==> config.mk <==
export PLATFORM = ihp-sg13g2
export DESIGN_NAME = bit_index_encoder_flat
export DESIGN_NICKNAME = d
export VERILOG_FILES = /design/src/rtl/bit_index_encoder_if.sv /design/src/rtl/bit_index_encoder.sv /design/src/flat_wrapper.sv
export SDC_FILE = /design/constraint.sdc
export NUM_CORES = 1
export LEC_CHECK = 0
export ABC_AREA = 1
export BUFFER_PORTS_ARGS = -buffer_cell sg13g2_buf_2
export CAP_MARGIN = 0
export CORE_MARGIN = 20
export CORE_UTILIZATION = 35
export DETAILED_ROUTE_END_ITERATION = 7
export PLACE_DENSITY_LB_ADDON = 0.15
export SYNTH_ARGS = -nofsm -noshare
export SYNTH_HDL_FRONTEND = slang
export SYNTH_SLANG_ARGS = --single-unit
==> constraint.sdc <==
create_clock -name clock -period 5.2 [get_ports clock]
set_input_delay 1.56 -clock clock [delete_from_list [all_inputs] [get_ports clock]]
set_output_delay 1.56 -clock clock [all_outputs]
set_load 0.05 [all_outputs]
==> src/rtl/bit_index_encoder_if.sv <==
// Purpose : stream bundle for bit_index_encoder (vector in, index stream out, status).
// Ports   : vec_valid/vec_ready/vec_data in; idx_valid/idx_ready/idx_data/idx_last out;
//           vec_count/zero_vec status. slave = encoder view, master = producer/consumer view.
`timescale 1ns/1ps
interface bit_index_encoder_if #(
    parameter int WIDTH = 16,
    parameter int IDX_W = 4,
    parameter int CNT_W = 5
);
    // Vector input stream
    logic             vec_valid;
    logic             vec_ready;
    logic [WIDTH-1:0] vec_data;

    // Index output stream
    logic             idx_valid;
    logic             idx_ready;
    logic [IDX_W-1:0] idx_data;
    logic             idx_last;

    // Status
    logic [CNT_W-1:0] vec_count;
    logic             zero_vec;

    // Encoder side
    modport slave (
        input  vec_valid,
        input  vec_data,
        output vec_ready,
        output idx_valid,
        output idx_data,
        output idx_last,
        input  idx_ready,
        output vec_count,
        output zero_vec
    );

    // Environment side: drives vectors, consumes indices
    modport master (
        output vec_valid,
        output vec_data,
        input  vec_ready,
        input  idx_valid,
        input  idx_data,
        input  idx_last,
        output idx_ready,
        input  vec_count,
        input  zero_vec
    );
endinterface

==> src/rtl/bit_index_encoder.sv <==
// Purpose : serialises the indices of all set bits of a WIDTH-bit vector, lowest first.
// Latency : vector accepted at edge N -> first index valid in cycle N+1; one index per cycle.
// Backpr. : idx_valid never drops while an index is pending; idx_data/idx_last held until
//           idx_ready. vec_ready only in IDLE, so a new vector waits for the final handshake.
// Ports   : clock, reset_n (async active-low), bus (bit_index_encoder_if.slave).
//           Interface parameters must match WIDTH/IDX_W/CNT_W of this module.
`timescale 1ns/1ps
module bit_index_encoder #(
    parameter int WIDTH = 16,   // 2 <= WIDTH <= 2**IDX_W
    parameter int IDX_W = 4,
    parameter int CNT_W = 5     // must be able to hold the value WIDTH
) (
    input  logic               clock,
    input  logic               reset_n,
    bit_index_encoder_if.slave bus
);

    typedef enum logic [1:0] {
        IDLE = 2'd0,
        EMIT = 2'd1,
        ZERO = 2'd2
    } state_t;

    state_t           state_q, state_d;
    logic [WIDTH-1:0] shadow_q, shadow_d;   // bits still to be emitted
    logic [CNT_W-1:0] count_q, count_d;     // popcount of last accepted vector

    logic [WIDTH-1:0] low_onehot;           // lowest set bit of shadow, isolated
    logic [IDX_W-1:0] low_idx;              // its index
    logic             single_bit;           // shadow holds exactly one set bit

    function automatic logic [CNT_W-1:0] popcount(input logic [WIDTH-1:0] v);
        logic [CNT_W-1:0] c;
        c = '0;
        for (int i = 0; i < WIDTH; i++) begin
            c = c + CNT_W'(v[i]);
        end
        return c;
    endfunction

    // Two's-complement trick: x & -x keeps only the lowest set bit.
    assign low_onehot = shadow_q & (~shadow_q + WIDTH'(1));

    // Exactly one bit set: non-zero, and nothing remains once the lowest bit is removed.
    assign single_bit = (shadow_q != '0) && ((shadow_q & ~low_onehot) == '0);

    // Priority encoder: scanning from the top down leaves the lowest set index last.
    always_comb begin
        low_idx = '0;
        for (int i = WIDTH - 1; i >= 0; i--) begin
            if (shadow_q[i]) begin
                low_idx = IDX_W'(i);
            end
        end
    end

    // Next-state logic
    always_comb begin
        state_d  = state_q;
        shadow_d = shadow_q;
        count_d  = count_q;
        case (state_q)
            IDLE: begin
                if (bus.vec_valid) begin
                    shadow_d = bus.vec_data;
                    count_d  = popcount(bus.vec_data);
                    state_d  = (bus.vec_data != '0) ? EMIT : ZERO;
                end
            end
            EMIT: begin
                if (bus.idx_ready) begin
                    shadow_d = shadow_q & ~low_onehot;
                    if (single_bit) begin
                        state_d = IDLE;
                    end
                end
            end
            ZERO: begin
                state_d = IDLE;
            end
            default: begin
                state_d  = IDLE;
                shadow_d = '0;
            end
        endcase
    end

    // State registers
    always_ff @(posedge clock or negedge reset_n) begin
        if (!reset_n) begin
            state_q  <= IDLE;
            shadow_q <= '0;
            count_q  <= '0;
        end else begin
            state_q  <= state_d;
            shadow_q <= shadow_d;
            count_q  <= count_d;
        end
    end

    // Outputs are pure functions of registered state, so reset takes effect at once.
    // Index outputs are gated so they read zero outside EMIT.
    always_comb begin
        bus.vec_ready = (state_q == IDLE);
        bus.idx_valid = (state_q == EMIT);
        bus.idx_data  = (state_q == EMIT) ? low_idx : '0;
        bus.idx_last  = (state_q == EMIT) && single_bit;
        bus.vec_count = count_q;
        bus.zero_vec  = (state_q == ZERO);
    end

    // Stream invariants
    a_idx_hold : assert property (
        @(posedge clock) disable iff (!reset_n)
        (bus.idx_valid && !bus.idx_ready) |=>
            (bus.idx_valid && $stable(bus.idx_data) && $stable(bus.idx_last))
    );

    a_emit_nonzero : assert property (
        @(posedge clock) disable iff (!reset_n)
        (state_q == EMIT) |-> (shadow_q != '0)
    );

endmodule

==> src/flat_wrapper.sv <==
// flat-port wrapper written by rule: the top's interface ports become plain ports
module bit_index_encoder_flat 
#(
    parameter int WIDTH = 16,                            
    parameter int IDX_W = 4,
    parameter int CNT_W = 5                                            
)
  (clock, reset_n, bus_vec_valid, bus_vec_data, bus_vec_ready, bus_idx_valid, bus_idx_data, bus_idx_last, bus_idx_ready, bus_vec_count, bus_zero_vec);
  bit_index_encoder_if #(.WIDTH(WIDTH), .IDX_W(IDX_W), .CNT_W(CNT_W)) bus_i ();
  input  logic clock;
  input  logic reset_n;
  input wire logic [$bits(bus_i.vec_valid)-1:0] bus_vec_valid;
  input wire logic [$bits(bus_i.vec_data)-1:0] bus_vec_data;
  output wire logic [$bits(bus_i.vec_ready)-1:0] bus_vec_ready;
  output wire logic [$bits(bus_i.idx_valid)-1:0] bus_idx_valid;
  output wire logic [$bits(bus_i.idx_data)-1:0] bus_idx_data;
  output wire logic [$bits(bus_i.idx_last)-1:0] bus_idx_last;
  input wire logic [$bits(bus_i.idx_ready)-1:0] bus_idx_ready;
  output wire logic [$bits(bus_i.vec_count)-1:0] bus_vec_count;
  output wire logic [$bits(bus_i.zero_vec)-1:0] bus_zero_vec;
  assign bus_i.vec_valid = bus_vec_valid;
  assign bus_i.vec_data = bus_vec_data;
  assign bus_vec_ready = bus_i.vec_ready;
  assign bus_idx_valid = bus_i.idx_valid;
  assign bus_idx_data = bus_i.idx_data;
  assign bus_idx_last = bus_i.idx_last;
  assign bus_i.idx_ready = bus_idx_ready;
  assign bus_vec_count = bus_i.vec_count;
  assign bus_zero_vec = bus_i.zero_vec;
  bit_index_encoder #(.WIDTH(WIDTH), .IDX_W(IDX_W), .CNT_W(CNT_W)) u_core (.clock(clock), .reset_n(reset_n), .bus(bus_i));
endmodule
# Word-level counts from Yosys, hierarchy flattened
# Index checks and enable logic that the tools add are counted.
[op_classes]
reduce_logical = 9
bitwise_logic = 5
mux = 25
add_sub_neg = 16
n_eq_ne = 5
[op_table]
columns = ["operator", "count"]
rows = [
  ["$add 5x1->5", 14],
  ["$mux 4", 17],
  ["$pmux 16 s3", 1],
  ["$and 16x16->16", 2],
  ["$mux 16", 2],
  ["$not 16->16", 2],
  ["$reduce_bool 16->1", 2],
  ["$add 16x1->16 const B", 1],
  ["$logic_not 16->1", 1],
  ["$mux 2", 4],
  ["$reduce_and 3->1", 2],
  ["$ne 2x1->1 const B", 2],
  ["$pmux 2 s2", 1],
  ["$add 1x1->2", 1],
  ["$eq 2x1->1 const B", 1],
  ["$eq 2x2->1 const B", 1],
  ["$logic_and 1x1->1", 2],
  ["$logic_not 2->1", 1],
  ["$ne 2x2->1 const B", 1],
  ["$reduce_and 2->1", 1],
  ["$not 1->1", 1],
]
[totals]
regBits = 23
in_bits = 20

# Longest topological paths before layout
# Gate-level depths: netlist of run 1.
[depth]
depth_word = 17
ltp_mapped = 24

# Least setup slack after synthesis of run 1
# No wires, ideal clock.
[synth_path]
kind = "input-to-reg"
start = "input port bus_vec_data[1]"
end = "register u_core.count_q[3], in the netlist u_core.bus.vec_count[3]"
n_path_buf = 0
stages = 17
setup_slack_ns = 2.051
arrival_ns = 3.030
setup_time_ns = 0.120
required_ns = 5.080
cell_sequence = "inv_2 nand2_2 nand3_1 nand3_1 nand3_1 a21oi_2 xnor2_1 xor2_1 xnor2_1 xnor2_1 xnor2_1 nor2b_2 nor2b_2 nor3_2 nor2b_1 nand2_1 nand2_1"
[synth_between]
elab_chain_len = 15
[synth_lines]
columns = ["item", "line_no", "text"]
rows = [
  ["start, declared", "flat_wrapper.sv:13", "input wire logic [$bits(bus_i.vec_data)-1:0] bus_vec_data;"],
  ["$add 1x1->2", "bit_index_encoder.sv:36", "c = c + CNT_W'(v[i]);"],
  ["$add 5x1->5 (14 in a row)", "bit_index_encoder.sv:36", ""],
  ["end signal, assigned", "bit_index_encoder.sv:97", "count_q <= count_d;"],
  ["end, declared", "bit_index_encoder.sv:26", "logic [CNT_W-1:0] count_q, count_d;"],
]
# No other way between the ends.
# A chain may end at the register's enable or synchronous reset.

# Final worst setup path of run 1
[layout_path]
start = "register u_core.shadow_q[0]"
end = "output port bus_idx_last"
[layout_between]
elab_chain_len = 8
[layout_lines]
columns = ["item", "line_no", "text"]
rows = [
  ["start, declared", "bit_index_encoder.sv:25", "logic [WIDTH-1:0] shadow_q, shadow_d;"],
  ["start signal, assigned", "bit_index_encoder.sv:96", "shadow_q <= shadow_d;"],
  ["$not 16->16", "bit_index_encoder.sv:42", "assign low_onehot = shadow_q & (~shadow_q + WIDTH'(1));"],
  ["$add 16x1->16", "bit_index_encoder.sv:42", ""],
  ["$and 16x16->16", "bit_index_encoder.sv:42", ""],
  ["$not 16->16", "bit_index_encoder.sv:45", "assign single_bit = (shadow_q != '0) && ((shadow_q & ~low_onehot) == '0);"],
  ["$and 16x16->16", "bit_index_encoder.sv:45", ""],
  ["$logic_not 16->1", "bit_index_encoder.sv:45", ""],
  ["$logic_and 1x1->1 *", "bit_index_encoder.sv:45", ""],
  ["$logic_and 1x1->1 *", "bit_index_encoder.sv:107", "bus.idx_last = (state_q == EMIT) && single_bit;"],
  ["end, declared", "flat_wrapper.sv:17", "output wire logic [$bits(bus_i.idx_last)-1:0] bus_idx_last;"],
]
# Mark *: on every way between the ends. The rest lies on a longest branch, timed or not.

==> results.json, run 1 <==
{
  "status": "complete, no violations",
  "num_antenna_cells": 0,
  "p_per_area_nw_per_um2": 238,
  "cp_num_buf_inv": 2,
  "metal4_length_um": 85,
  "cts_hold_buf": 0,
  "p_total_mw": 0.884,
  "routed.top_layer": "Metal4",
  "drv_fanout": 0,
  "chipHeight_um": 137,
  "insertion_delay_ns": 0.19,
  "postLayoutCoreUtil_pct": 40.5,
  "p_seq_share_pct": 44.1,
  "cts_root_buf": "buf_4",
  "path_max_fanout": 5,
  "cts_tree": "built",
  "hold_viol_final": 0,
  "nets": 347,
  "yosysUniqueCellTypes": 25,
  "yosysTopAreaCell": "dfrbpq_1",
  "die_x_um": 137,
  "drv_slew": 0,
  "p_int_mw": 0.529,
  "tapCellCount": 0,
  "grt_max_degree": 9,
  "grt_pass1_wl_um": 11100,
  "max_slew_margin_pct": 86.4,
  "crit_top_cell": "nor2_1",
  "critical-path-top-delay-family": "simple AND/OR/NAND/NOR gates",
  "grt_overflow": 0,
  "crit_required_ns": 3.64,
  "io_buffers": 32,
  "syn_inst": 284,
  "dpl_worst_slack_ns": 1.74,
  "antenna_left": 0,
  "path_clk_slew_ns": 0.04,
  "drive_gt1_share_pct": 14.1,
  "grt_pass1_vias": 1906,
  "drt_first_pass_iters": 4,
  "netlist_area_um2": 3310,
  "syn_avg_cell_area_um2": 11.7,
  "arrival_ns": 1.91,
  "crit_slowest_cell": "dfrbpq_1",
  "synth_area_leaders": "dfrbpq_1 34%, a21oi_1 10%, nand2_1 9.4%",
  "ys_warn_count": 1,
  "yosysTopAreaCellShare_pct": 34.1,
  "via_per_inst": 5.79,
  "fp.dieArea_um2": 18800,
  "io_pins": 33,
  "worstSetupEndpointType": "primary output",
  "whs_ns": 0.291,
  "tightestPinTransition_ns": 0.341,
  "pwr-share-clk_pct": 8.7,
  "placementRows": 25,
  "postCtsSetupRepairBufs": 0,
  "cts_buffers": 5,
  "core_um2": 9160,
  "swShare_pct": 40.1,
  "wl_metal2_um": 3600,
  "finalCriticalPeriod_ns": 3.47,
  "maxCapViolations": 0,
  "critical_path.max_stage_delay_ns": 0.21,
  "grtUsageTotal_pct": 5.15,
  "wl_um": 7060,
  "dr_wl_metal3_um": 3370,
  "tns_ns": 0,
  "fin_ws_ns": 1.73,
  "dr.first_iter.drc_count": 48,
  "grt_antenna_before_repair": 0,
  "syn_nets": 304,
  "vias": 1888,
  "skew_ns": 0.00230,
  "h-tree-depth": 2,
  "worstSetupPathType": "reg -> out",
  "synth_seq_area_share_pct": 34.1,
  "detail_route.wl_per_cell_um": 21.7,
  "drc_errors": 0,
  "combPwrFrac_pct": 47.2,
  "p_sw_mw": 0.354,
  "post-route-period-util_pct": 66.8,
  "min_path_type": "reg -> reg",
  "dp_hpwl_um": 5780,
  "rsz0062_at_grt": "no",
  "cts_buffer_depth": 2,
  "cp_cell_sequence": "nor2_1 > nand2_1 > nor2_1 > inv_1 > nor3_1 > nor2_1 > nor4_1 > nand3_1 > nor2_1 > buf_2",
  "fmax_ghz": 0.288,
  "cts.sinks": 23,
  "synthToLayoutAreaGrowth_pct": 12.0,
  "ys_seq_elements": 23,
  "ctsResizeCount": 0,
  "leakage_nw": 350,
  "start_kind": "register",
  "final-setup-viol-count": 0,
  "start_util_pct": 36.1,
  "ir_drop_mv": 1.65,
  "place.gp.congestion": 0.502
}
-- power groups by stage --
stage / logic (mW) / registers (mW) / clock network [mW]
floorplan: 0.285 / 0.413 / 0
global placement: 0.417 / 0.392 / 0
detailed placement: 0.415 / 0.392 / 0
CTS: 0.416 / 0.389 / 0.0792
global route: 0.463 / 0.396 / 0.0873
finish: 0.417 / 0.389 / 0.0771
-- flip-flops by register name, indices dropped and copies added, names as in the netlist --
signal	cells
u_core.bus.vec_count	5
u_core.state_q	2
u_core.shadow_q	16
-- cell usage in the layout, fill, tap and decap left out, types with 10 or more instances in the layout --
master,synthesis,routed
dfrbpq_1,23,23
a21oi_1,37,37
nand2_1,43,43
a22oi_1,12,12
inv_1,52,53
nor2_1,34,34
o21ai_1,10,10
buf_2,0,32
buf_1,7,11
nand3_1,17,17
-- cell usage after synthesis (all sizes together) --
| library cell | number |
|---|---|
| nor2b | 6 |
| xor2 | 3 |
| nor4 | 4 |
| o21ai | 10 |
| buf | 7 |
| nand4 | 2 |
| a21oi | 39 |
| or2 | 1 |
| nor2 | 34 |
| nand3 | 17 |
| nand3b | 2 |
| nor3 | 10 |
| a22oi | 12 |
| inv | 54 |
| a221oi | 4 |
| dfrbpq | 23 |
| xnor2 | 9 |
| nand2b | 1 |
| a21o | 1 |
| nand2 | 45 |
-- final timing paths --
check / start / end / slack (ns) / depth (start not counted)
hold reg to reg: u_core.bus.vec_count[4] / u_core.bus.vec_count[4] / 0.29 / 2
max in group asynchronous: reset_n / u_core.shadow_q[9] / 3.11 / 3
hold / removal: u_core.bus.vec_count[4] / u_core.bus.vec_count[4] / 0.29 / 2
setup / recovery: u_core.shadow_q[0] / bus_idx_last / 1.73 / 10
min in group asynchronous: reset_n / u_core.shadow_q[0] / 1.55 / 1
setup reg to reg: u_core.shadow_q[0] / u_core.state_q[0] / 3.33 / 11
-- per-layer routing --
metal	GRT usage, %	vias to the layer above
Metal1	-	1027
Metal3	8.78	15
Metal5	0	-
Metal4	0	0
Metal2	12.2	846
-- final cells by class --
class	count	area [µm²]
clock buffers	5	72.6
repair buffers	43	370
fillers	618	5460
inverters	54	298
multi-input cells	200	1830
flip-flops and latches	23	1130
clock inverters	1	5.44
-- worst register-to-register path: stages, from the launching register on --
cell	delay, ns
dfrbpq_1	0.21
nor2_1	0.15
nand2_1	0.17
nor2_1	0.20
inv_1	0.10
nor3_1	0.16
nor2_1	0.08
nor4_1	0.19
nand3_1	0.21
nand2_1	0.07
nand2_1	0.09
o21ai_1	0.11
-- metrics by stage --
| stage | area, µm² | cells |
|---|---|---|
| 2_1_floorplan | 3310 | 284 |
| 3_3_place_gp | 3630 | 320 |
| 3_5_place_dp | 3630 | 320 |
| 4_1_cts | 3710 | 326 |
| 5_1_grt | 3710 | 326 |
| 6_report | 3710 | 326 |
-- cell families (layout without fill, tap and decap cells) --
| kind of cell | count (synthesis) | count (layout) | synth area share (%) |
|---|---|---|---|
| xor+xnor | 12 | 12 | 5.26 |
| compound gates | 66 | 66 | 19.8 |
| buf+inv | 61 | 103 | 10.5 |
| flops | 23 | 23 | 34.1 |
| simple gates | 122 | 122 | 30.3 |
Power figures use the tool's default switching activity.
==> run 2: changes to the inputs <==
==> constraint.sdc (replaced) <==
create_clock -name clock -period 2.9 [get_ports clock]
set_input_delay 0.87 -clock clock [delete_from_list [all_inputs] [get_ports clock]]
set_output_delay 0.87 -clock clock [all_outputs]
set_load 0.05 [all_outputs]
==> run 2 against run 1 <==
Design area rose by 0.73%. Register-to-register slack got worse by 2.2 ns. Core utilization rose by 0.30 points. Highest routed layer unchanged.
==> results.json, run 2 (synthesis gave the netlist of run 1 again) <==
{
  "p_per_area_nw_per_um2": 423,
  "die_x_um": 137,
  "io_buffers": 32,
  "rsz0062_at_grt": "no",
  "cts_hold_buf": 0,
  "drt_first_pass_iters": 4,
  "num_antenna_cells": 0,
  "final-setup-viol-count": 0,
  "path_max_fanout": 5,
  "reg2reg_depth": 15,
  "whs_ns": 0.292,
  "dp_hpwl_um": 5790,
  "grt_pass1_wl_um": 11200,
  "use_metal4_pct": 0,
  "start_kind": "register",
  "dr.first_iter.drc_count": 90,
  "synthToLayoutAreaGrowth_pct": 12.8,
  "hold_viol_final": 0,
  "regToRegSetupSlack_ns": 1.11,
  "worstSetupEndpointType": "primary output",
  "crit_required_ns": 2.03,
  "post-route-period-util_pct": 90.7,
  "final_cell_mix": "53 x inv_1, 43 x nand2_1, 37 x a21oi_1",
  "tightestPinTransition_ns": 0.310,
  "chipHeight_um": 137,
  "grt_antenna_before_repair": 0,
  "maxCapViolations": 0,
  "io_pins": 33,
  "drv_fanout": 0,
  "grt_pass1_vias": 1931,
  "gr-usage-metal2_pct": 12.0,
  "grt_util_metal3_pct": 8.89,
  "via_per_inst": 5.74,
  "finalCriticalPeriod_ns": 2.63,
  "whs_path_depth": 2,
  "final_common_cell": "inv_1",
  "insertion_delay_ns": 0.19,
  "cts_buffer_depth": 2,
  "wl_um": 6990,
  "grt_overflow": 0,
  "path_clk_slew_ns": 0.05,
  "reg2reg_to": "u_core.state_q[0]",
  "antenna_left": 0,
  "place.gp.congestion": 0.502,
  "grtUsageTotal_pct": 5.14,
  "fmax_ghz": 0.380,
  "tns_ns": 0,
  "nets": 350,
  "worstSetupPathType": "reg -> out",
  "start_util_pct": 36.1,
  "r2r_start": "u_core.shadow_q[6]",
  "min_from": "u_core.bus.vec_count[4]",
  "placementRows": 25,
  "leakage_nw": 347,
  "cts.sinks": 23,
  "tapCellCount": 0,
  "max_slew_margin_pct": 87.7,
  "detail_route.wl_per_cell_um": 21.3,
  "cts_tree": "built",
  "ir_drop_mv": 3.08,
  "largest_reg_flops": 16,
  "drv_slew": 0,
  "skew_ns": 0.00470,
  "busiest_layer": "Metal2",
  "status": "complete, no violations",
  "hold_path_end": "u_core.bus.vec_count[4]",
  "postLayoutCoreUtil_pct": 40.8,
  "arrival_ns": 1.76,
  "fp.dieArea_um2": 18800,
  "vias": 1887,
  "cts_buffers": 5,
  "grt_max_degree": 9,
  "h-tree-depth": 2,
  "drive_gt1_share_pct": 14.6,
  "drc_errors": 0,
  "top_register": "u_core.shadow_q",
  "core_um2": 9160,
  "cts_root_buf": "buf_4",
  "min_path_type": "reg -> reg"
}
## run 2: metal layers
| metal | wire length [µm] | vias up |
|---|---|---|
| Metal5 | 0 | - |
| Metal4 | 79 | 0 |
| Metal3 | 3320 | 16 |
| Metal2 | 3590 | 835 |
| Metal1 | - | 1036 |
## run 2: final cells by class
class	count	area (µm²)
Clock inverter	1	5.44
Timing Repair Buffer	46	394
Inverter	54	298
Clock buffer	5	72.6
Fill cell	618	5430
Multi-Input combinational cell	200	1840
Sequential cell	23	1130
## run 2: worst max-delay path by stage
stage	start	endpoint	slack, ns
after floorplan	bus_vec_data[1]	u_core.bus.vec_count[3]	0.44
after global placement	bus_vec_data[1]	u_core.bus.vec_count[3]	0.20
after detailed placement	bus_vec_data[1]	u_core.bus.vec_count[3]	0.13
after CTS	u_core.shadow_q[6]	bus_idx_last	0.13
after global routing	u_core.shadow_q[6]	bus_idx_last	0.04
final	u_core.shadow_q[6]	bus_idx_last	0.27
## run 2: power by group
group	internal, mW	total (mW)	switching [mW]
registers	0.638	0.696	0.0586
logic	0.248	0.747	0.498
clock network	0.0647	0.137	0.0718
## run 2: through the flow
stage / instances / total power, mW / setup WS, ns / area, µm²
final: 329 / 1.58 / 0.269 / 3730
after CTS: 327 / 1.59 / 0.127 / 3710
after floorplan: 284 / 1.25 / 0.441 / 3310
after global routing: 329 / 1.70 / 0.0404 / 3730
after detailed placement: 321 / 1.45 / 0.132 / 3640
after global placement: 321 / 1.45 / 0.203 / 3640
## run 2: timing repair
item | 4_1_cts | 5_1_grt
setup buffers | 0 | 2
resized for setup | 0 | 1
setup endpoints to repair | 0 | 1
## run 2: critical path, cell delays in order, from the launching register on
cell      delay (ns)
dfrbpq_1        0.19
inv_1           0.07
nand2_1         0.09
nor3_1          0.11
inv_1           0.07
nor2_2          0.11
inv_1           0.08
nor2_1          0.11
a21oi_1         0.12
nor4_1          0.20
nand3_1         0.10
buf_2           0.11
nor2_1          0.06
buf_2           0.16
==> run 3: changes to the inputs <==
--- a/config.mk
+++ b/config.mk
@@ -6,11 +6,12 @@
 export NUM_CORES = 1
 export LEC_CHECK = 0
 export ABC_AREA = 1
-export BUFFER_PORTS_ARGS = -buffer_cell sg13g2_buf_2
+export BUFFER_PORTS_ARGS = -buffer_cell sg13g2_buf_4
 export CAP_MARGIN = 0
 export CORE_MARGIN = 20
 export CORE_UTILIZATION = 35
 export DETAILED_ROUTE_END_ITERATION = 7
+export GPL_ROUTABILITY_DRIVEN = 0
 export PLACE_DENSITY_LB_ADDON = 0.15
 export SYNTH_ARGS = -nofsm -noshare
 export SYNTH_HDL_FRONTEND = slang
==> run 3 against run 2 <==
Sequential share of layout area shrank 1.4 points. Non-clock buffer count rose by 1. Total power up 2.8%. Core utilization grew 2.0 points. Combinational power increased by 5.4%. Largest power group unchanged. Clock-buffer cell count stayed put. Flip-flop and latch count unchanged. Via count rose by 1.7%. Clock skew decreased by 0.0023 ns.
==> results.json, run 3 (synthesis gave the netlist of run 1 again) <==
{
  "status": "complete, no violations",
  "multi_input_area_um2": 1840,
  "hold_viol_final": 0,
  "arrival_ns": 1.76,
  "start_kind": "register",
  "drc_errors": 0,
  "grtUsageTotal_pct": 5.32,
  "finalCriticalPeriod_ns": 2.63,
  "path_clk_slew_ns": 0.05,
  "leakage_nw": 339,
  "placementRows": 25,
  "max_slew_margin_pct": 89.7,
  "antenna_left": 0,
  "grt_pass1_vias": 2006,
  "cts.sinks": 23,
  "chipHeight_um": 137,
  "core_um2": 9160,
  "final_common_cell": "inv_1",
  "vias": 1919,
  "wl_um": 7110,
  "p_per_area_nw_per_um2": 415,
  "die_x_um": 137,
  "grt_max_degree": 9,
  "drv_fanout": 0,
  "tapCellCount": 0,
  "grt_overflow": 0,
  "dr.first_iter.drc_count": 71,
  "drt_first_pass_iters": 4,
  "nets": 351,
  "drive_gt1_share_pct": 14.5,
  "worstSetupEndpointType": "primary output",
  "min_path_type": "reg -> reg",
  "postLayoutCoreUtil_pct": 42.7,
  "ir_drop_mv": 3.25,
  "h-tree-depth": 2,
  "maxCapViolations": 0,
  "io_buffers": 32,
  "rsz0062_at_grt": "no",
  "grt_pass1_wl_um": 11600,
  "drv_slew": 0,
  "insertion_delay_ns": 0.20,
  "synthToLayoutAreaGrowth_pct": 18.3,
  "cts_hold_buf": 0,
  "path_max_fanout": 5,
  "dp_hpwl_um": 5940,
  "fp.dieArea_um2": 18800,
  "via_per_inst": 5.82,
  "num_antenna_cells": 0,
  "post-route-period-util_pct": 90.8,
  "skew_ns": 0.00244,
  "cts_root_buf": "buf_4",
  "detail_route.wl_per_cell_um": 21.5,
  "final_cell_mix": "53 x inv_1, 43 x nand2_1, 37 x a21oi_1, 37 x buf_4, 33 x nor2_1",
  "crit_required_ns": 2.03,
  "tightestPinTransition_ns": 0.258,
  "fill_cells": 615,
  "cts_buffer_depth": 2,
  "tns_ns": 0,
  "worstSetupPathType": "reg -> out",
  "top_register": "u_core.shadow_q",
  "io_pins": 33,
  "grt_antenna_before_repair": 0,
  "cts_tree": "built",
  "largest_reg_flops": 16,
  "regArea_um2": 1130,
  "final-setup-viol-count": 0,
  "fmax_ghz": 0.380,
  "start_util_pct": 36.1,
  "cts_buffers": 5
}
-- run 3: cell count changes in the layout (fill, tap and decap cells not counted), sizes merged --
| cell | previous run | this run |
|---|---|---|
| buf | 51 | 52 |
-- run 3: area by class of cell --
| type | instances | share of cell area [%] |
|---|---|---|
| clock inverters | 1 | 0.139 |
| repair buffers | 47 | 14.7 |
| inverters | 54 | 7.60 |
| clock buffers | 5 | 1.85 |
| flip-flops and latches | 23 | 28.8 |
| multi-input cells | 200 | 46.9 |
-- run 3: stage by stage --
stage                     power (mW)  hold WS [ns]  cells  setup slack [ns]  cell area (µm²)
after global placement          1.49         0.290    322             0.218             3820
after CTS                       1.63         0.306    328             0.167             3900
after global routing            1.74         0.326    330            0.0173             3920
after detailed placement        1.49         0.290    322             0.175             3820
final                           1.62         0.299    330             0.266             3920
after floorplan                 1.25         0.289    284             0.441             3310
-- run 3: report_power, final --
part           switching (mW)  total [mW]  internal [mW]
registers              0.0603       0.698          0.638
logic                   0.505       0.787          0.282
clock network          0.0733       0.138         0.0647
-- run 3: worst paths after layout --
path | startpoint | to | slack (ns) | cells after the start
setup / recovery | u_core.shadow_q[6] | bus_idx_last | 0.27 | 13
hold / removal | u_core.bus.vec_count[4] | u_core.bus.vec_count[4] | 0.30 | 2
setup reg to reg | u_core.shadow_q[6] | u_core.state_q[1] | 1.11 | 15
hold reg to reg | u_core.bus.vec_count[4] | u_core.bus.vec_count[4] | 0.30 | 2
max in group asynchronous | reset_n | u_core.shadow_q[2] | 1.49 | 3
min in group asynchronous | reset_n | u_core.shadow_q[0] | 0.84 | 1
-- run 3: metal layers --
| layer | share of wire (%) | wire length, µm | up-vias | GRT usage (%) |
|---|---|---|---|---|
| Metal1 | - | - | 1039 | - |
| Metal2 | 52 | 3660 | 856 | 12.5 |
| Metal3 | 47 | 3350 | 24 | 9.20 |
| Metal4 | 1.4 | 96 | 0 | 0 |
| Metal5 | 0 | 0 | - | 0 |
-- run 3: critical path: stages, from the launching register on --
cell and delay [ns]:
dfrbpq_1 0.19, inv_1 0.07, nand2_1 0.09, nor3_1 0.10, inv_1 0.07, nor2_2 0.11
inv_1 0.08, nor3_1 0.14, nor2_1 0.08, nor4_1 0.21, nand3_1 0.11, buf_2 0.11
nor2_1 0.06, buf_4 0.14
-- run 3: what timing repair did --
action | CTS | global route
setup buffers | 0 | 2
endpoints found under the setup margin | 0 | 1
resized for setup | 0 | 1
